[src/rtl/conv_pool_relu.sv]
// conv_pool_relu: 2x2 stride-2 max pooling, bias add with signed saturation
// and ReLU over a row-major partial-sum map, streamed out on valid/ready.
module conv_pool_relu #(
    parameter int DataWidth    = 32,
    parameter int AddrWidth    = 16,
    parameter int MaxPictWidth = 9,
    parameter int RdLatency    = 1
) (
    input  logic                    Clk,
    input  logic                    Rst,
    input  logic                    start,
    input  logic [MaxPictWidth-1:0] row_in,
    input  logic [MaxPictWidth-1:0] col_in,
    input  logic [DataWidth-1:0]    bias_in,
    output logic [AddrWidth-1:0]    rd_addr,
    input  logic [DataWidth-1:0]    rd_data,
    output logic [DataWidth-1:0]    out_data,
    output logic                    out_valid,
    input  logic                    out_ready,
    output logic                    busy,
    output logic                    done
);

    typedef enum logic [2:0] {
        IDLE, READ, DRAIN, CALC, OUT, FIN
    } state_t;

    state_t r_state;
    state_t w_next;

    logic [MaxPictWidth-1:0] r_rows;
    logic [MaxPictWidth-1:0] r_cols;
    logic [MaxPictWidth-1:0] r_pr;
    logic [MaxPictWidth-1:0] r_pc;
    logic [DataWidth-1:0]    r_bias;
    logic [DataWidth-1:0]    r_max;
    logic [DataWidth-1:0]    r_out;
    logic [AddrWidth-1:0]    r_row_base;
    logic [AddrWidth-1:0]    r_col_off;
    logic [AddrWidth-1:0]    r_addr;
    logic [1:0]              r_k;
    logic [2:0]              r_ns;
    logic [RdLatency-1:0]    r_vld;
    logic                    r_ovalid;
    logic                    r_busy;
    logic                    r_done;

    logic                    w_start;
    logic                    w_small;
    logic                    w_issue;
    logic                    w_samp;
    logic                    w_got_all;
    logic                    w_hs;
    logic                    w_last_col;
    logic                    w_last;
    logic [MaxPictWidth-1:0] w_pr_max;
    logic [MaxPictWidth-1:0] w_pc_max;
    logic [AddrWidth-1:0]    w_w_ext;
    logic [AddrWidth-1:0]    w_pix;
    logic [AddrWidth-1:0]    w_rd_next;
    logic [AddrWidth-1:0]    w_nxt_row;
    logic [AddrWidth-1:0]    w_nxt_col;
    logic [RdLatency:0]      w_vld_sh;
    logic [DataWidth:0]      w_sum;
    logic [DataWidth-1:0]    w_sat;
    logic [DataWidth-1:0]    w_relu;

    // A start coinciding with the done pulse belongs to the finished pass.
    assign w_start    = start && (r_state == IDLE) && !r_done;
    assign w_small    = (row_in < MaxPictWidth'(2)) || (col_in < MaxPictWidth'(2));
    assign w_issue    = (r_state == READ);
    assign w_vld_sh   = {r_vld, w_issue};
    assign w_samp     = r_vld[RdLatency-1];
    assign w_got_all  = (r_ns == 3'd4) || (w_samp && (r_ns == 3'd3));
    assign w_hs       = (r_state == OUT) && r_ovalid && out_ready;

    assign w_pr_max   = (r_rows >> 1) - MaxPictWidth'(1);
    assign w_pc_max   = (r_cols >> 1) - MaxPictWidth'(1);
    assign w_last_col = (r_pc == w_pc_max);
    assign w_last     = w_last_col && (r_pr == w_pr_max);

    assign w_w_ext    = {{(AddrWidth-MaxPictWidth){1'b0}}, r_cols};
    assign w_pix      = r_row_base + r_col_off;
    assign w_nxt_row  = w_last_col ? r_row_base + (w_w_ext << 1) : r_row_base;
    assign w_nxt_col  = w_last_col ? '0 : r_col_off + AddrWidth'(2);

    always_comb begin
        w_rd_next = w_pix;
        unique case (r_k)
            2'd0:    w_rd_next = w_pix + AddrWidth'(1);
            2'd1:    w_rd_next = w_pix + w_w_ext;
            default: w_rd_next = w_pix + w_w_ext + AddrWidth'(1);
        endcase
    end

    // One extra bit holds the true sign of max + bias.
    assign w_sum = {r_max[DataWidth-1], r_max} + {r_bias[DataWidth-1], r_bias};

    always_comb begin
        w_sat = w_sum[DataWidth-1:0];
        if (w_sum[DataWidth] != w_sum[DataWidth-1]) begin
            w_sat = w_sum[DataWidth] ? {1'b1, {(DataWidth-1){1'b0}}}
                                     : {1'b0, {(DataWidth-1){1'b1}}};
        end
    end

    assign w_relu = w_sat[DataWidth-1] ? '0 : w_sat;

    always_ff @(posedge Clk or negedge Rst) begin
        if (!Rst) begin
            r_state <= IDLE;
        end else begin
            r_state <= w_next;
        end
    end

    always_comb begin
        w_next = r_state;
        unique case (r_state)
            IDLE:    if (w_start) w_next = w_small ? FIN : READ;
            READ:    if (r_k == 2'd3) w_next = DRAIN;
            DRAIN:   if (w_got_all) w_next = CALC;
            CALC:    w_next = OUT;
            OUT:     if (w_hs) w_next = w_last ? FIN : READ;
            FIN:     w_next = IDLE;
            default: w_next = IDLE;
        endcase
    end

    always_ff @(posedge Clk or negedge Rst) begin
        if (!Rst) begin
            r_rows     <= '0;
            r_cols     <= '0;
            r_pr       <= '0;
            r_pc       <= '0;
            r_bias     <= '0;
            r_max      <= '0;
            r_out      <= '0;
            r_row_base <= '0;
            r_col_off  <= '0;
            r_addr     <= '0;
            r_k        <= '0;
            r_ns       <= '0;
            r_vld      <= '0;
            r_ovalid   <= 1'b0;
            r_busy     <= 1'b0;
            r_done     <= 1'b0;
        end else begin
            r_vld  <= w_vld_sh[RdLatency-1:0];
            r_done <= (r_state == FIN);
            if (r_state == FIN) r_busy <= 1'b0;
            if (w_start) begin
                r_rows     <= row_in;
                r_cols     <= col_in;
                r_bias     <= bias_in;
                r_pr       <= '0;
                r_pc       <= '0;
                r_row_base <= '0;
                r_col_off  <= '0;
                r_busy     <= 1'b1;
                if (!w_small) begin
                    r_addr <= '0;
                    r_k    <= '0;
                    r_ns   <= '0;
                end
            end
            if (r_state == READ) begin
                r_k <= r_k + 2'd1;
                if (r_k != 2'd3) r_addr <= w_rd_next;
            end
            if (w_samp) begin
                r_ns <= r_ns + 3'd1;
                if ((r_ns == 3'd0) || ($signed(rd_data) > $signed(r_max))) begin
                    r_max <= rd_data;
                end
            end
            if (r_state == CALC) begin
                r_out    <= w_relu;
                r_ovalid <= 1'b1;
            end
            if (w_hs) begin
                r_ovalid   <= 1'b0;
                r_pc       <= w_last_col ? '0 : r_pc + MaxPictWidth'(1);
                r_row_base <= w_nxt_row;
                r_col_off  <= w_nxt_col;
                if (w_last_col) r_pr <= r_pr + MaxPictWidth'(1);
                if (!w_last) begin
                    r_addr <= w_nxt_row + w_nxt_col;
                    r_k    <= '0;
                    r_ns   <= '0;
                end
            end
        end
    end

    assign rd_addr   = r_addr;
    assign out_data  = r_out;
    assign out_valid = r_ovalid;
    assign busy      = r_busy;
    assign done      = r_done;

endmodule

[config.mk]
export PLATFORM = ihp-sg13g2
export DESIGN_NAME = conv_pool_relu
export DESIGN_NICKNAME = d
export VERILOG_FILES = /design/src/rtl/conv_pool_relu.sv
export SDC_FILE = /design/constraint.sdc
export NUM_CORES = 1
export LEC_CHECK = 0
export BUFFER_PORTS_ARGS = -buffer_cell sg13g2_buf_2
export CAP_MARGIN = 20
export CORE_MARGIN = 20
export CORE_UTILIZATION = 55
export DETAILED_ROUTE_END_ITERATION = 12
export GPL_ROUTABILITY_DRIVEN = 0
export PLACE_DENSITY = 0.78
export SLEW_MARGIN = 0
export SYNTH_ARGS = -nofsm -noshare
export SYNTH_HDL_FRONTEND = slang
export SYNTH_SLANG_ARGS = --single-unit
[constraint.sdc]
create_clock -name Clk -period 3.7 [get_ports Clk]
set_input_delay 0.74 -clock Clk [delete_from_list [all_inputs] [get_ports Clk]]
set_output_delay 0.74 -clock Clk [all_outputs]
set_load 0.005 [all_outputs]
-- Word level (Yosys, flattened, before mapping)
Cells that the tools add are included.
- bits of input ports: 86
- logic and storage cells: 111
- bits in read-only memories: 0
- bits in registers: 192
- memories: 0
- output and inout port bits: 51
- latch bits: 0
- RAM bits: 0
- shift operators: 0
- $mul: 0
- reductions and logical operators: 18
- equal/unequal tests: 17
- div/mod/pow operators: 0
- $lt $le $gt $ge: 3
- mux-type cells: 42
- bitwise gates (word level): 0
- add/sub/neg operators: 14
- operators by type and width (kind ; number):
    16-bit 2-to-1 mux ; 11
    32-bit 2-to-1 mux ; 2
    9-bit 2-to-1 mux ; 6
    32-bit by 32-bit adder with 33-bit output ; 1
    3-bit 2-to-1 mux ; 11
    16-bit by 1-bit adder with 16-bit output, second input constant ; 2
    16-bit adder ; 2
    32-bit > comparator ; 1
    16-bit one-hot mux with 2 select lines ; 1
    31-bit 2-to-1 mux ; 1
    9-bit by 1-bit adder with 9-bit output, second input constant ; 2
    9-bit == test ; 2
    9-bit by 2-bit less-than comparator with 1-bit output, second input constant ; 2
    8-bit by 1-bit subtractor with 9-bit output, second input constant ; 2
    16-bit by 10-bit adder with 16-bit output ; 1
    16-bit by 2-bit adder with 16-bit output, second input constant ; 1
    16-bit by 9-bit adder with 16-bit output ; 1
    3-bit one-hot mux with 5 select lines ; 1
    2-bit 2-to-1 mux ; 5
    3-bit by 2-bit == test with 1-bit output, second input constant ; 3
    3-bit == test, second input constant ; 3
    2-bit != test, second input constant ; 4
    1-bit logical AND ; 6
    3-bit zero test ; 2
    14 further kinds ; 21

-- Logic depth before layout (Yosys ltp)
Gate-level depths: netlist of the first run.
- word-level depth: 8
- mapped depth: 23
- depth with buffers taken out: 14

-- Least setup slack after synthesis of the first run
OpenSTA, ideal clock, no wires.
- path kind: input-to-reg
- start point: input port rd_data[0]
- end point: register r_max[14]
- required time: 3578 ps
- buffers on the path: 2
- stages on the path: 16
- arrival time: 2590 ps
- path slack: 988 ps
- cells stage by stage: nor2b_1 o21ai_1 a21oi_1 o21ai_1 a221oi_1 o21ai_1 a221oi_1 o21ai_1 a221oi_1 a22oi_1 a221oi_1 nor3_1 nor3_1 buf_1 buf_1 mux2_1
- cells in the longest elaborated chain, start to end: 3
- RTL lines (what ; RTL line ; text):
    start: declaration ; 16 ; input logic [DataWidth-1:0] rd_data,
    32-bit > comparator ; 173 ; if ((r_ns == 3'd0) || ($signed(rd_data) > $signed(r_max))) begin
    1-bit logical OR ; 173 ;
    2-bit AND reduction (no source line) ; n/a ;
    end signal: assignment ; 174 ; r_max <= rd_data;
    end: declaration ; 36 ; logic [DataWidth-1:0] r_max;
No other way between the ends.
A chain may end at the register's enable or synchronous reset.

-- Final worst setup path of the first run
- start point: register r_row_base[2]
- end point: register r_addr[14], in the netlist rd_addr[14]
- cells in the longest elaborated chain, start to end: 8
- elaborated cells on any way between the ends: 12
- classes of those cells: add/sub: 6; mux: 6
- RTL lines (what ; RTL line ; text):
    start: declaration ; 38 ; logic [AddrWidth-1:0] r_row_base;
    start signal: assignment ; 184 ; r_row_base <= w_nxt_row;
    16-bit adder ; 83 ; assign w_pix = r_row_base + r_col_off;
    16-bit by 9-bit adder with 16-bit output ; 91, 92 ;
    16-bit by 1-bit adder with 16-bit output ; 92 ; default: w_rd_next = w_pix + w_w_ext + AddrWidth'(1);
    16-bit one-hot mux with 2 select lines ; 89 ; unique case (r_k)
    16-bit 2-to-1 mux ; 169 ; if (r_k != 2'd3) r_addr <= w_rd_next;
    16-bit 2-to-1 mux ; 167 ; if (r_state == READ) begin
    16-bit 2-to-1 mux ; 187 ; if (!w_last) begin
    16-bit 2-to-1 mux (*) ; 181 ; if (w_hs) begin
    end signal: assignment ; 169 ;
    end signal: assignment ; 188 ; r_addr <= w_nxt_row + w_nxt_col;
    end: declaration ; 40 ; logic [AddrWidth-1:0] r_addr;
Every way passes the cells marked *; elsewhere a longest branch is shown, timed or not.

==> results of run 1 <==
==> layer usage <==
metal	GRT usage [%]	up-vias	routed length [µm]
Metal3	16.1	734	26000
Metal5	0	-	23
Metal4	0.758	6	4840
Metal1	-	7620	-
Metal2	28.8	7071	31600
==> placed cells by master (no fill, tap or decap), drive strengths merged, types with 37 or more instances in the layout <==
master / Yosys / layout
buf: 285 / 359
dfrbpq: 189 / 189
and2: 49 / 49
a221oi: 51 / 51
xnor2: 137 / 137
inv: 75 / 78
mux2: 98 / 98
xor2: 55 / 55
a21oi: 147 / 147
nor3: 72 / 72
a21o: 89 / 89
nand2: 165 / 165
nor2: 157 / 157
nand3: 94 / 94
nand2b: 45 / 45
nor4: 37 / 37
o21ai: 199 / 199
nand4: 51 / 51
==> state kept, by name (all words and copies together) (netlist names), 2 cells and up <==
name        cells
r_row_base     15
r_ns            3
r_pc            9
r_bias         32
r_state         3
r_cols          9
r_col_off      16
r_k             2
out_data       31
r_max          32
rd_addr        16
r_rows          8
r_pr            9
==> per-stage QoR <==
step	util [%]	total power (µW)	instances	instance area (µm²)
after floorplan	-	7550	2137	29100
after global placement	55.8	8320	2156	29100
after detailed placement	55.8	8490	2156	29100
after CTS	58.8	10500	2208	30600
after global routing	58.9	11100	2214	30600
final	58.9	10500	2214	30600
==> layout make-up <==
type,instances,area share [%]
Clock buffer,49,4.91
Tie cell,1,0.0237
Timing Repair Buffer,310,8.16
Multi-Input combinational cell,1587,55.3
Inverter,75,1.33
Sequential cell,189,30.2
Clock inverter,3,0.0533
==> worst paths after layout <==
kind                                      startpoint                       end  slack [ps]  cells after the start
min in group asynchronous                        Rst     r_rows[2]$_DFFE_PN0P_         600                      1
min                                 busy$_DFFE_PN0P_          busy$_DFFE_PN0P_         300                      2
max in group asynchronous                        Rst  r_col_off[6]$_DFFE_PN0P_        2120                      5
max reg2reg                r_row_base[2]$_DFFE_PN0P_     rd_addr[14]$_DFF_PN0_         360                     14
max                        r_row_base[2]$_DFFE_PN0P_     rd_addr[14]$_DFF_PN0_         360                     14
min reg2reg                         busy$_DFFE_PN0P_          busy$_DFFE_PN0P_         300                      2
==> worst reg2reg max path, stage by stage (launching register included) <==
cell	delay (ps)
dfrbpq_1	280
nand3_1	290
a21oi_1	330
a221oi_1	190
o21ai_1	220
and2_1	220
a22oi_1	120
nor4_2	360
mux2_1	190
nand4_1	220
a21oi_2	190
o21ai_1	170
o21ai_1	160
a221oi_1	100
a221oi_1	150
==> what timing repair did <==
| item | in CTS | in global routing |
|---|---|---|
| setup endpoints to repair | 0 | 1 |
| resized for setup | 0 | 0 |
| setup buffers | 0 | 6 |
| endpoints found under the hold margin | 0 | 0 |
==> power by group through the flow <==
stage / logic [µW] / clock network (µW) / registers, µW
3_3_place_gp: 4030 / 0 / 4290
4_1_cts: 4200 / 2000 / 4310
3_5_place_dp: 4160 / 0 / 4330
6_report: 4220 / 1990 / 4310
5_1_grt: 4650 / 2090 / 4390
2_1_floorplan: 3630 / 0 / 3920
==> Yosys cell counts (34+ instances only) <==
library cell | n | area share [%]
a21o_1 | 89 | 3.9
nand2b_1 | 45 | 1.4
mux2_1 | 98 | 6.1
inv_1 | 75 | 1.4
nand2_1 | 165 | 4.1
nor4_1 | 34 | 1.3
o21ai_1 | 199 | 6.2
a221oi_1 | 51 | 2.5
nand4_1 | 51 | 1.9
xor2_1 | 55 | 2.7
a21oi_1 | 140 | 4.4
nand3_1 | 94 | 2.9
a22oi_1 | 36 | 1.3
nor3_1 | 68 | 2.1
dfrbpq_1 | 189 | 32
nor2_1 | 154 | 3.8
xnor2_1 | 137 | 6.8
buf_1 | 216 | 5.4
buf_2 | 41 | 1.3
and2_1 | 48 | 1.5
==> cells by family (layout without fill, tap and decap cells) <==
logic type / after synthesis / in the layout
muxes: 98 / 98
and+or+nand+nor: 775 / 775
xor gates and xnor gates: 192 / 192
other: 1 / 1
buffers and inverters: 360 / 437
AOI/OAI and AO/OA: 522 / 522
DFF: 189 / 189
==> results_dict.tcl, run 1 <==
set metrics [dict create \
    status "finished, violations left" \
    violations "max-fanout violations" \
    peakVddDrop_uv 11200 \
    ys_warn_count 1 \
    cts_sinks 189 \
    ys_seq_area_share_pct 31.8 \
    p_comb_share_pct 40.1 \
    ctsRootBufferMaster "buf_8" \
    diodes 0 \
    viasPerCell 6.97 \
    rsz0062_at_grt "no" \
    setup_viol 0 \
    clockPowerShare_pct 18.9 \
    first_pass_iters 5 \
    relSlewSlack_pct 80.1 \
    min_path_type "reg2reg" \
    critPathTopFamily "compound AO/OA/AOI/OAI gates" \
    antenna_left 0 \
    avgSynthCellArea_um2 13.6 \
    cts_tree "built" \
    clock_latency_ps 380 \
    start_kind "register" \
    synth-main-ff-cell "dfrbpq_1" \
    antenna_found_initial 0 \
    hold_viol 0 \
    initial_core_util_pct 55.9 \
    grt_overflow 0 \
    max_freq_ghz 0.300 \
    fin_crit_sh_pct 90.1 \
    slowest_delay_ps 360 \
    p_int_uw 6950 \
    wl_um 62500 \
    powerDensity_nw_per_um2 343 \
    setup_tns_ps 0 \
    synthMuxAreaShare_pct 6.11 \
    syn2layout_area_growth_pct 5.19 \
    remaining_drc_errors 0 \
    skew_ps 11.0 \
    critPathRequiredTime_ps 3940 \
    syn_nets 2223 \
    htreeDepth 5 \
    vias 15431 \
    swShare_pct 33.9 \
    netlist-cell-type-count 36 \
    whs_ps 301 \
    ys_ff_latch 189 \
    nets 2299 \
    criticalPathCategory "reg2reg" \
    tapCellCount 0 \
    clk_pin_slew_ps 30 \
    power_switching_uw 3570 \
    leakagePower_uw 1.52 \
    place_ws_ps 400 \
    grt_max_degree 17 \
    core_um2 52000 \
    die-width_um 270 \
    synthesis.area_um2 29100 \
    nFillCells 2776 \
    seq_area_um2 9260 \
    cts_buffer_depth 3 \
    synthCells 2137 \
    die_area_um2 72900 \
    drv_slew 0 \
    grt_pass1_vias 14630 \
    synth_simple_gate_area_share_pct 23.8 \
    cts_hold_buf 0 \
    cap_violations 0 \
    finalCriticalPeriod_ps 3340 \
    post_drt_wl_per_cell_um 28.2 \
    setup_slack_ps 365 \
    dpl.hpwl_um 49400 \
    path_buf_inv 0 \
    crit_fanout 8 \
    drt_iter0_drc 1012 \
    crit_arrival_ps 3570 \
    tightest_slew_ps 500 \
    synth-compound-area-share_pct 18.7 \
    cts_made_buffers 49 \
    worstPathCellList "nand3_1, a21oi_1, a221oi_1, o21ai_1, and2_1, a22oi_1, nor4_2, mux2_1, nand4_1, a21oi_2, o21ai_1, o21ai_1, a221oi_1, a221oi_1" \
    port_buffers 134 \
    num_rows 60 \
    pin_count 137 \
    layout-drive-gt1-share_pct 9.21 \
    die_y_um 270 \
    synth_xor_area_share_pct 9.57 \
    end_kind "register" \
    cpMaxStageDelayCell "nor4_2" \
    grt_pass1_wl_um 97400 \
    grt_use_total_pct 11.1 \
    multi_input_comb_area_um2 16900 \
    synth_comb_area_leader "simple AND/OR/NAND/NOR gates" \
    seq_power_share_pct 41.0 \
    fanout_violations 1 \
]
(Power assumes the default switching activity.)
==> inputs of run 2 (changes only) <==
Settings changed: BUFFER_PORTS_ARGS -buffer_cell sg13g2_buf_2 to unset, CORE_UTILIZATION 55 to 60, DONT_BUFFER_PORTS set to 1, PLACE_DENSITY 0.78 to 0.8.
==> run 2 against run 1 <==
Effect of this change: the flow still finishes with violations (max-fanout violations); utilization is 2.8 points higher; clock-buffer cell count did not move; highest routed layer unchanged; sequential cell count is the same; setup slack lost 71 ps; combinational power down 5.0%; wire length is 2.5% lower; critical path depth is 1 higher; clock skew fell by 3.5 ps; sequential share of layout area rose by 1.5 points; die area down 7.1%; hold slack is essentially flat.
==> results_dict.tcl, run 2 (same netlist as run 1, synthesis figures left out) <==
set metrics [dict create \
    path_buf_inv 1 \
    remaining_drc_errors 0 \
    grt_overflow 0 \
    setup_tns_ps 0 \
    clk_pin_slew_ps 30 \
    initial_core_util_pct 61.5 \
    reg2reg_depth 15 \
    relSlewSlack_pct 73.5 \
    min-delay-start "out_data[28]$_DFFE_PN0P_" \
    hold_end "out_data[28]$_DFFE_PN0P_" \
    critPathRequiredTime_ps 3930 \
    antenna_left 0 \
    max_freq_ghz 0.294 \
    critPathTopFamily "compound AO/OA/AOI/OAI gates" \
    htreeDepth 5 \
    cts_buffer_depth 3 \
    worst_r2r_endpoint "rd_addr[14]$_DFF_PN0_" \
    wl_um 60900 \
    seq_area_um2 9260 \
    grt_use_total_pct 11.5 \
    end_kind "register" \
    crit_fanout 8 \
    first_pass_iters 5 \
    nFillCells 2393 \
    crit_arrival_ps 3640 \
    rr_startpoint "r_row_base[2]$_DFFE_PN0P_" \
    finalCriticalPeriod_ps 3410 \
    rrSetupSlack_ps 290 \
    criticalPathCategory "reg2reg" \
    drv_slew 0 \
    clock_latency_ps 370 \
    cts_made_buffers 49 \
    vias 15207 \
    whs_path_depth 2 \
    nets 2135 \
    peakVddDrop_uv 7200 \
    viasPerCell 7.42 \
    whs_ps 302 \
    cts_hold_buf 0 \
    num_rows 57 \
    p_total_uw 10400 \
    syn2layout_area_growth_pct 0.280 \
    skew_ps 7.54 \
    fin_crit_sh_pct 92.1 \
    min_path_type "reg2reg" \
    grt_max_degree 190 \
    pin_count 137 \
    multi_input_comb_area_um2 16900 \
    cap_violations 0 \
    tapCellCount 0 \
    cts_sinks 189 \
    grt_pass1_vias 13742 \
    fanout_violations 1 \
    grt_pass1_wl_um 94100 \
    drt_iter0_drc 1265 \
    layout-drive-gt1-share_pct 3.37 \
    cpMaxStageDelayCell "nand3_1" \
    cts_tree "built" \
    final_common_cell "o21ai_1" \
    status "finished, violations left" \
    antenna_found_initial 0 \
    place_ws_ps 359 \
    rsz0062_at_grt "no" \
    post_drt_wl_per_cell_um 29.7 \
    die_y_um 260 \
    powerDensity_nw_per_um2 355 \
    tightest_slew_ps 663 \
    setup_slack_ps 293 \
    die-width_um 260 \
    layout_common_cells "199 x o21ai_1, 189 x dfrbpq_1, 165 x nand2_1" \
    leakagePower_uw 1.31 \
    ctsRootBufferMaster "buf_8" \
    port_buffers 0 \
    die_area_um2 67700 \
    worstPathCellList "nand3_1, buf_1, a21oi_1, a221oi_1, o21ai_1, and2_1, a22oi_1, nor4_2, mux2_1, nand4_1, a21oi_2, o21ai_1, o21ai_1, a221oi_1, a221oi_1" \
    violations "max-fanout violations" \
    start_kind "register" \
    diodes 0 \
    slowest_delay_ps 290 \
    core_um2 47400 \
    hold_viol 0 \
    setup_viol 0 \
    dpl.hpwl_um 46400 \
]
[run 2: cell count changes in the layout (fill, tap and decap cells not counted), sizes merged]
cell and change:
buf -164
[run 2: metrics by stage]
step           cells  utilization (%)  area, µm²
6_report        2050             61.6      29200
5_1_grt         2050             61.6      29200
4_1_cts         2048             61.6      29200
3_5_place_dp    1996             58.4      27700
3_3_place_gp    1996             58.4      27700
2_1_floorplan   2137                -      29100
[run 2: final cells by class]
type / count / area share [%]
multi-input combinational: 1587 / 58.0
clock inverter: 3 / 0.0559
timing repair buffer: 146 / 3.66
sequential: 189 / 31.7
tie: 1 / 0.0249
inverter: 75 / 1.40
clock buffer: 49 / 5.15
[run 2: repair_timing]
action / CTS / global route
setup buffers: 0 / 2
gates resized for setup: 0 / 0
setup endpoints to repair: 0 / 1
[run 2: tightest hold or removal path, stage by stage (launching register included)]
cell and delay, ps:
dfrbpq_1 190, nand2_1 40, o21ai_1 40
[run 2: how the worst max path moves through the flow]
stage,start,endpoint,slack [ps],depth (start not counted)
floorplan,rd_data[0],r_max[14]$_DFFE_PN0P_,990,16
global placement,r_row_base[2]$_DFFE_PN0P_,rd_addr[14]$_DFF_PN0_,480,14
detailed placement,r_row_base[2]$_DFFE_PN0P_,rd_addr[14]$_DFF_PN0_,360,14
CTS,r_row_base[2]$_DFFE_PN0P_,rd_addr[14]$_DFF_PN0_,290,14
global route,r_row_base[2]$_DFFE_PN0P_,rd_addr[14]$_DFF_PN0_,30,16
finish,r_row_base[2]$_DFFE_PN0P_,rd_addr[14]$_DFF_PN0_,290,15
[run 2: layer usage]
layer	wire length [µm]	global-route usage, %	up-vias
Metal3	25500	16.7	805
Metal4	5110	0.966	6
Metal1	-	-	7296
Metal2	30300	29.8	7100
Metal5	37	0	-
[run 2: power by group]
group / internal, µW / total (µW) / switching [µW]
combinational: 1780 / 4010 / 2230
clock: 1290 / 1960 / 677
sequential: 3770 / 4380 / 604
total: 6840 / 10400 / 3510
==> inputs of run 3 (changes only) <==
Settings changed: PLACE_DENSITY 0.8 to unset, PLACE_DENSITY_LB_ADDON set to 0.3.
==> run 3 against run 2 <==
Effect of this change: the run still ends with max-fanout violations unresolved; global-route usage down 0.091 points; register-to-register slack better by 50 ps; total power about the same; sequential share of layout area down 0.077 points; largest cell class unchanged; largest power group unchanged.
==> results_dict.tcl, run 3 (same netlist as run 1, synthesis figures left out) <==
set metrics [dict create \
    end_kind "register" \
    leakagePower_uw 1.30 \
    cts_sinks 189 \
    first_pass_iters 5 \
    rr_startpoint "r_row_base[1]$_DFFE_PN0P_" \
    syn2layout_area_growth_pct 0.524 \
    rsz0062_at_grt "no" \
    violations "max-fanout violations" \
    relSlewSlack_pct 79.2 \
    core_um2 47400 \
    nFillCells 2443 \
    die_area_um2 67700 \
    drv_slew 0 \
    die-width_um 260 \
    max_freq_ghz 0.298 \
    setup_tns_ps 0 \
    cap_violations 0 \
    tapCellCount 0 \
    clk_pin_slew_ps 30 \
    finalCriticalPeriod_ps 3360 \
    crit_arrival_ps 3590 \
    cts_tree "built" \
    fin_cells 2059 \
    cts_made_buffers 49 \
    vias 14927 \
    dpl.hpwl_um 46300 \
    port_buffers 0 \
    layout_common_cells "199 x o21ai_1, 189 x dfrbpq_1, 165 x nand2_1" \
    post_drt_wl_per_cell_um 29.2 \
    fin_crit_sh_pct 90.8 \
    crit_fanout 8 \
    diodes 0 \
    grt_pass1_vias 13928 \
    start_kind "register" \
    antenna_left 0 \
    critPathRequiredTime_ps 3930 \
    whs_ps 305 \
    fanout_violations 1 \
    setup_slack_ps 342 \
    nets 2144 \
    dp_cells 2002 \
    worst_r2r_endpoint "rd_addr[14]$_DFF_PN0_" \
    criticalPathCategory "reg2reg" \
    num_rows 57 \
    p_total_uw 10300 \
    min_path_type "reg2reg" \
    hold_end "r_pc[8]$_DFFE_PN0P_" \
    reg2reg_depth 15 \
    grt_use_total_pct 11.4 \
    wl_um 60200 \
    tightest_slew_ps 522 \
    initial_core_util_pct 61.5 \
    status "finished, violations left" \
    htreeDepth 5 \
    grt_overflow 0 \
    clock_latency_ps 370 \
    remaining_drc_errors 0 \
    final_common_cell "o21ai_1" \
    setup_viol 0 \
    die_y_um 260 \
    ctsRootBufferMaster "buf_8" \
    skew_ps 6.58 \
    grt_pass1_wl_um 93500 \
    whs_path_depth 1 \
    peakVddDrop_uv 10100 \
    layout-drive-gt1-share_pct 3.64 \
    antenna_found_initial 0 \
    drt_iter0_drc 1031 \
    viasPerCell 7.25 \
    cts_buffer_depth 3 \
    powerDensity_nw_per_um2 354 \
    place_ws_ps 357 \
    hold_viol 0 \
    grt_max_degree 190 \
    min-delay-start "r_pc[8]$_DFFE_PN0P_" \
    pin_count 137 \
    cts-resized-gates 0 \
    rrSetupSlack_ps 340 \
]
==> run 3: routing by layer <==
layer / vias to the layer above / global-route usage (%) / wire length (µm)
Metal5: - / 0 / 49
Metal1: 7326 / - / -
Metal2: 6939 / 28.8 / 30100
Metal4: 9 / 0.845 / 4360
Metal3: 653 / 17.2 / 25600
==> run 3: through the flow <==
stage,util [%],area (µm²)
after global placement,58.5,27700
after detailed placement,58.5,27700
after CTS,61.7,29200
after floorplan,-,29100
final,61.8,29300
after global routing,61.8,29300
==> run 3: worst max-delay path by stage <==
stage                                    from                    end  cells past startpoint
floorplan                          rd_data[0]  r_max[14]$_DFFE_PN0P_                     16
global placement    r_row_base[1]$_DFFE_PN0P_  rd_addr[14]$_DFF_PN0_                     15
detailed placement  r_row_base[1]$_DFFE_PN0P_  rd_addr[14]$_DFF_PN0_                     16
CTS                 r_row_base[1]$_DFFE_PN0P_  rd_addr[14]$_DFF_PN0_                     16
global route        r_row_base[1]$_DFFE_PN0P_  rd_addr[14]$_DFF_PN0_                     16
finish              r_row_base[1]$_DFFE_PN0P_  rd_addr[14]$_DFF_PN0_                     15
==> run 3: repair_timing <==
item	4_1_cts	5_1_grt
setup endpoints to repair	0	3
setup buffers	0	5
hold buffers	0	0
==> run 3: cell type report <==
| cell class | instances | area (µm²) | area share, % |
|---|---|---|---|
| clock buffers | 49 | 1500 | 5.14 |
| clock inverters | 3 | 16.3 | 0.0558 |
| inverters | 75 | 408 | 1.39 |
| multi-input cells | 1587 | 16900 | 57.9 |
| flip-flops and latches | 189 | 9260 | 31.6 |
| tie cells | 1 | 7.26 | 0.0248 |
| repair buffers | 155 | 1140 | 3.89 |
==> run 3: critical path, stage by stage, from the launching register on <==
cell and delay, ps:
dfrbpq_1 260, nand3_1 250, buf_1 170, a21oi_1 260, a221oi_1 190, o21ai_1 260, and2_1 240, a22oi_1 130
nor4_2 260, mux2_1 160, nand4_1 250, nand2_1 240, a21oi_2 150, o21ai_1 140, a221oi_1 100, a221oi_1 150
==> run 3: report_power, final <==
group | total, µW | switching [µW] | internal [µW]
registers | 4360 | 586 | 3770
logic | 4020 | 2220 | 1800
clock network | 1970 | 687 | 1290
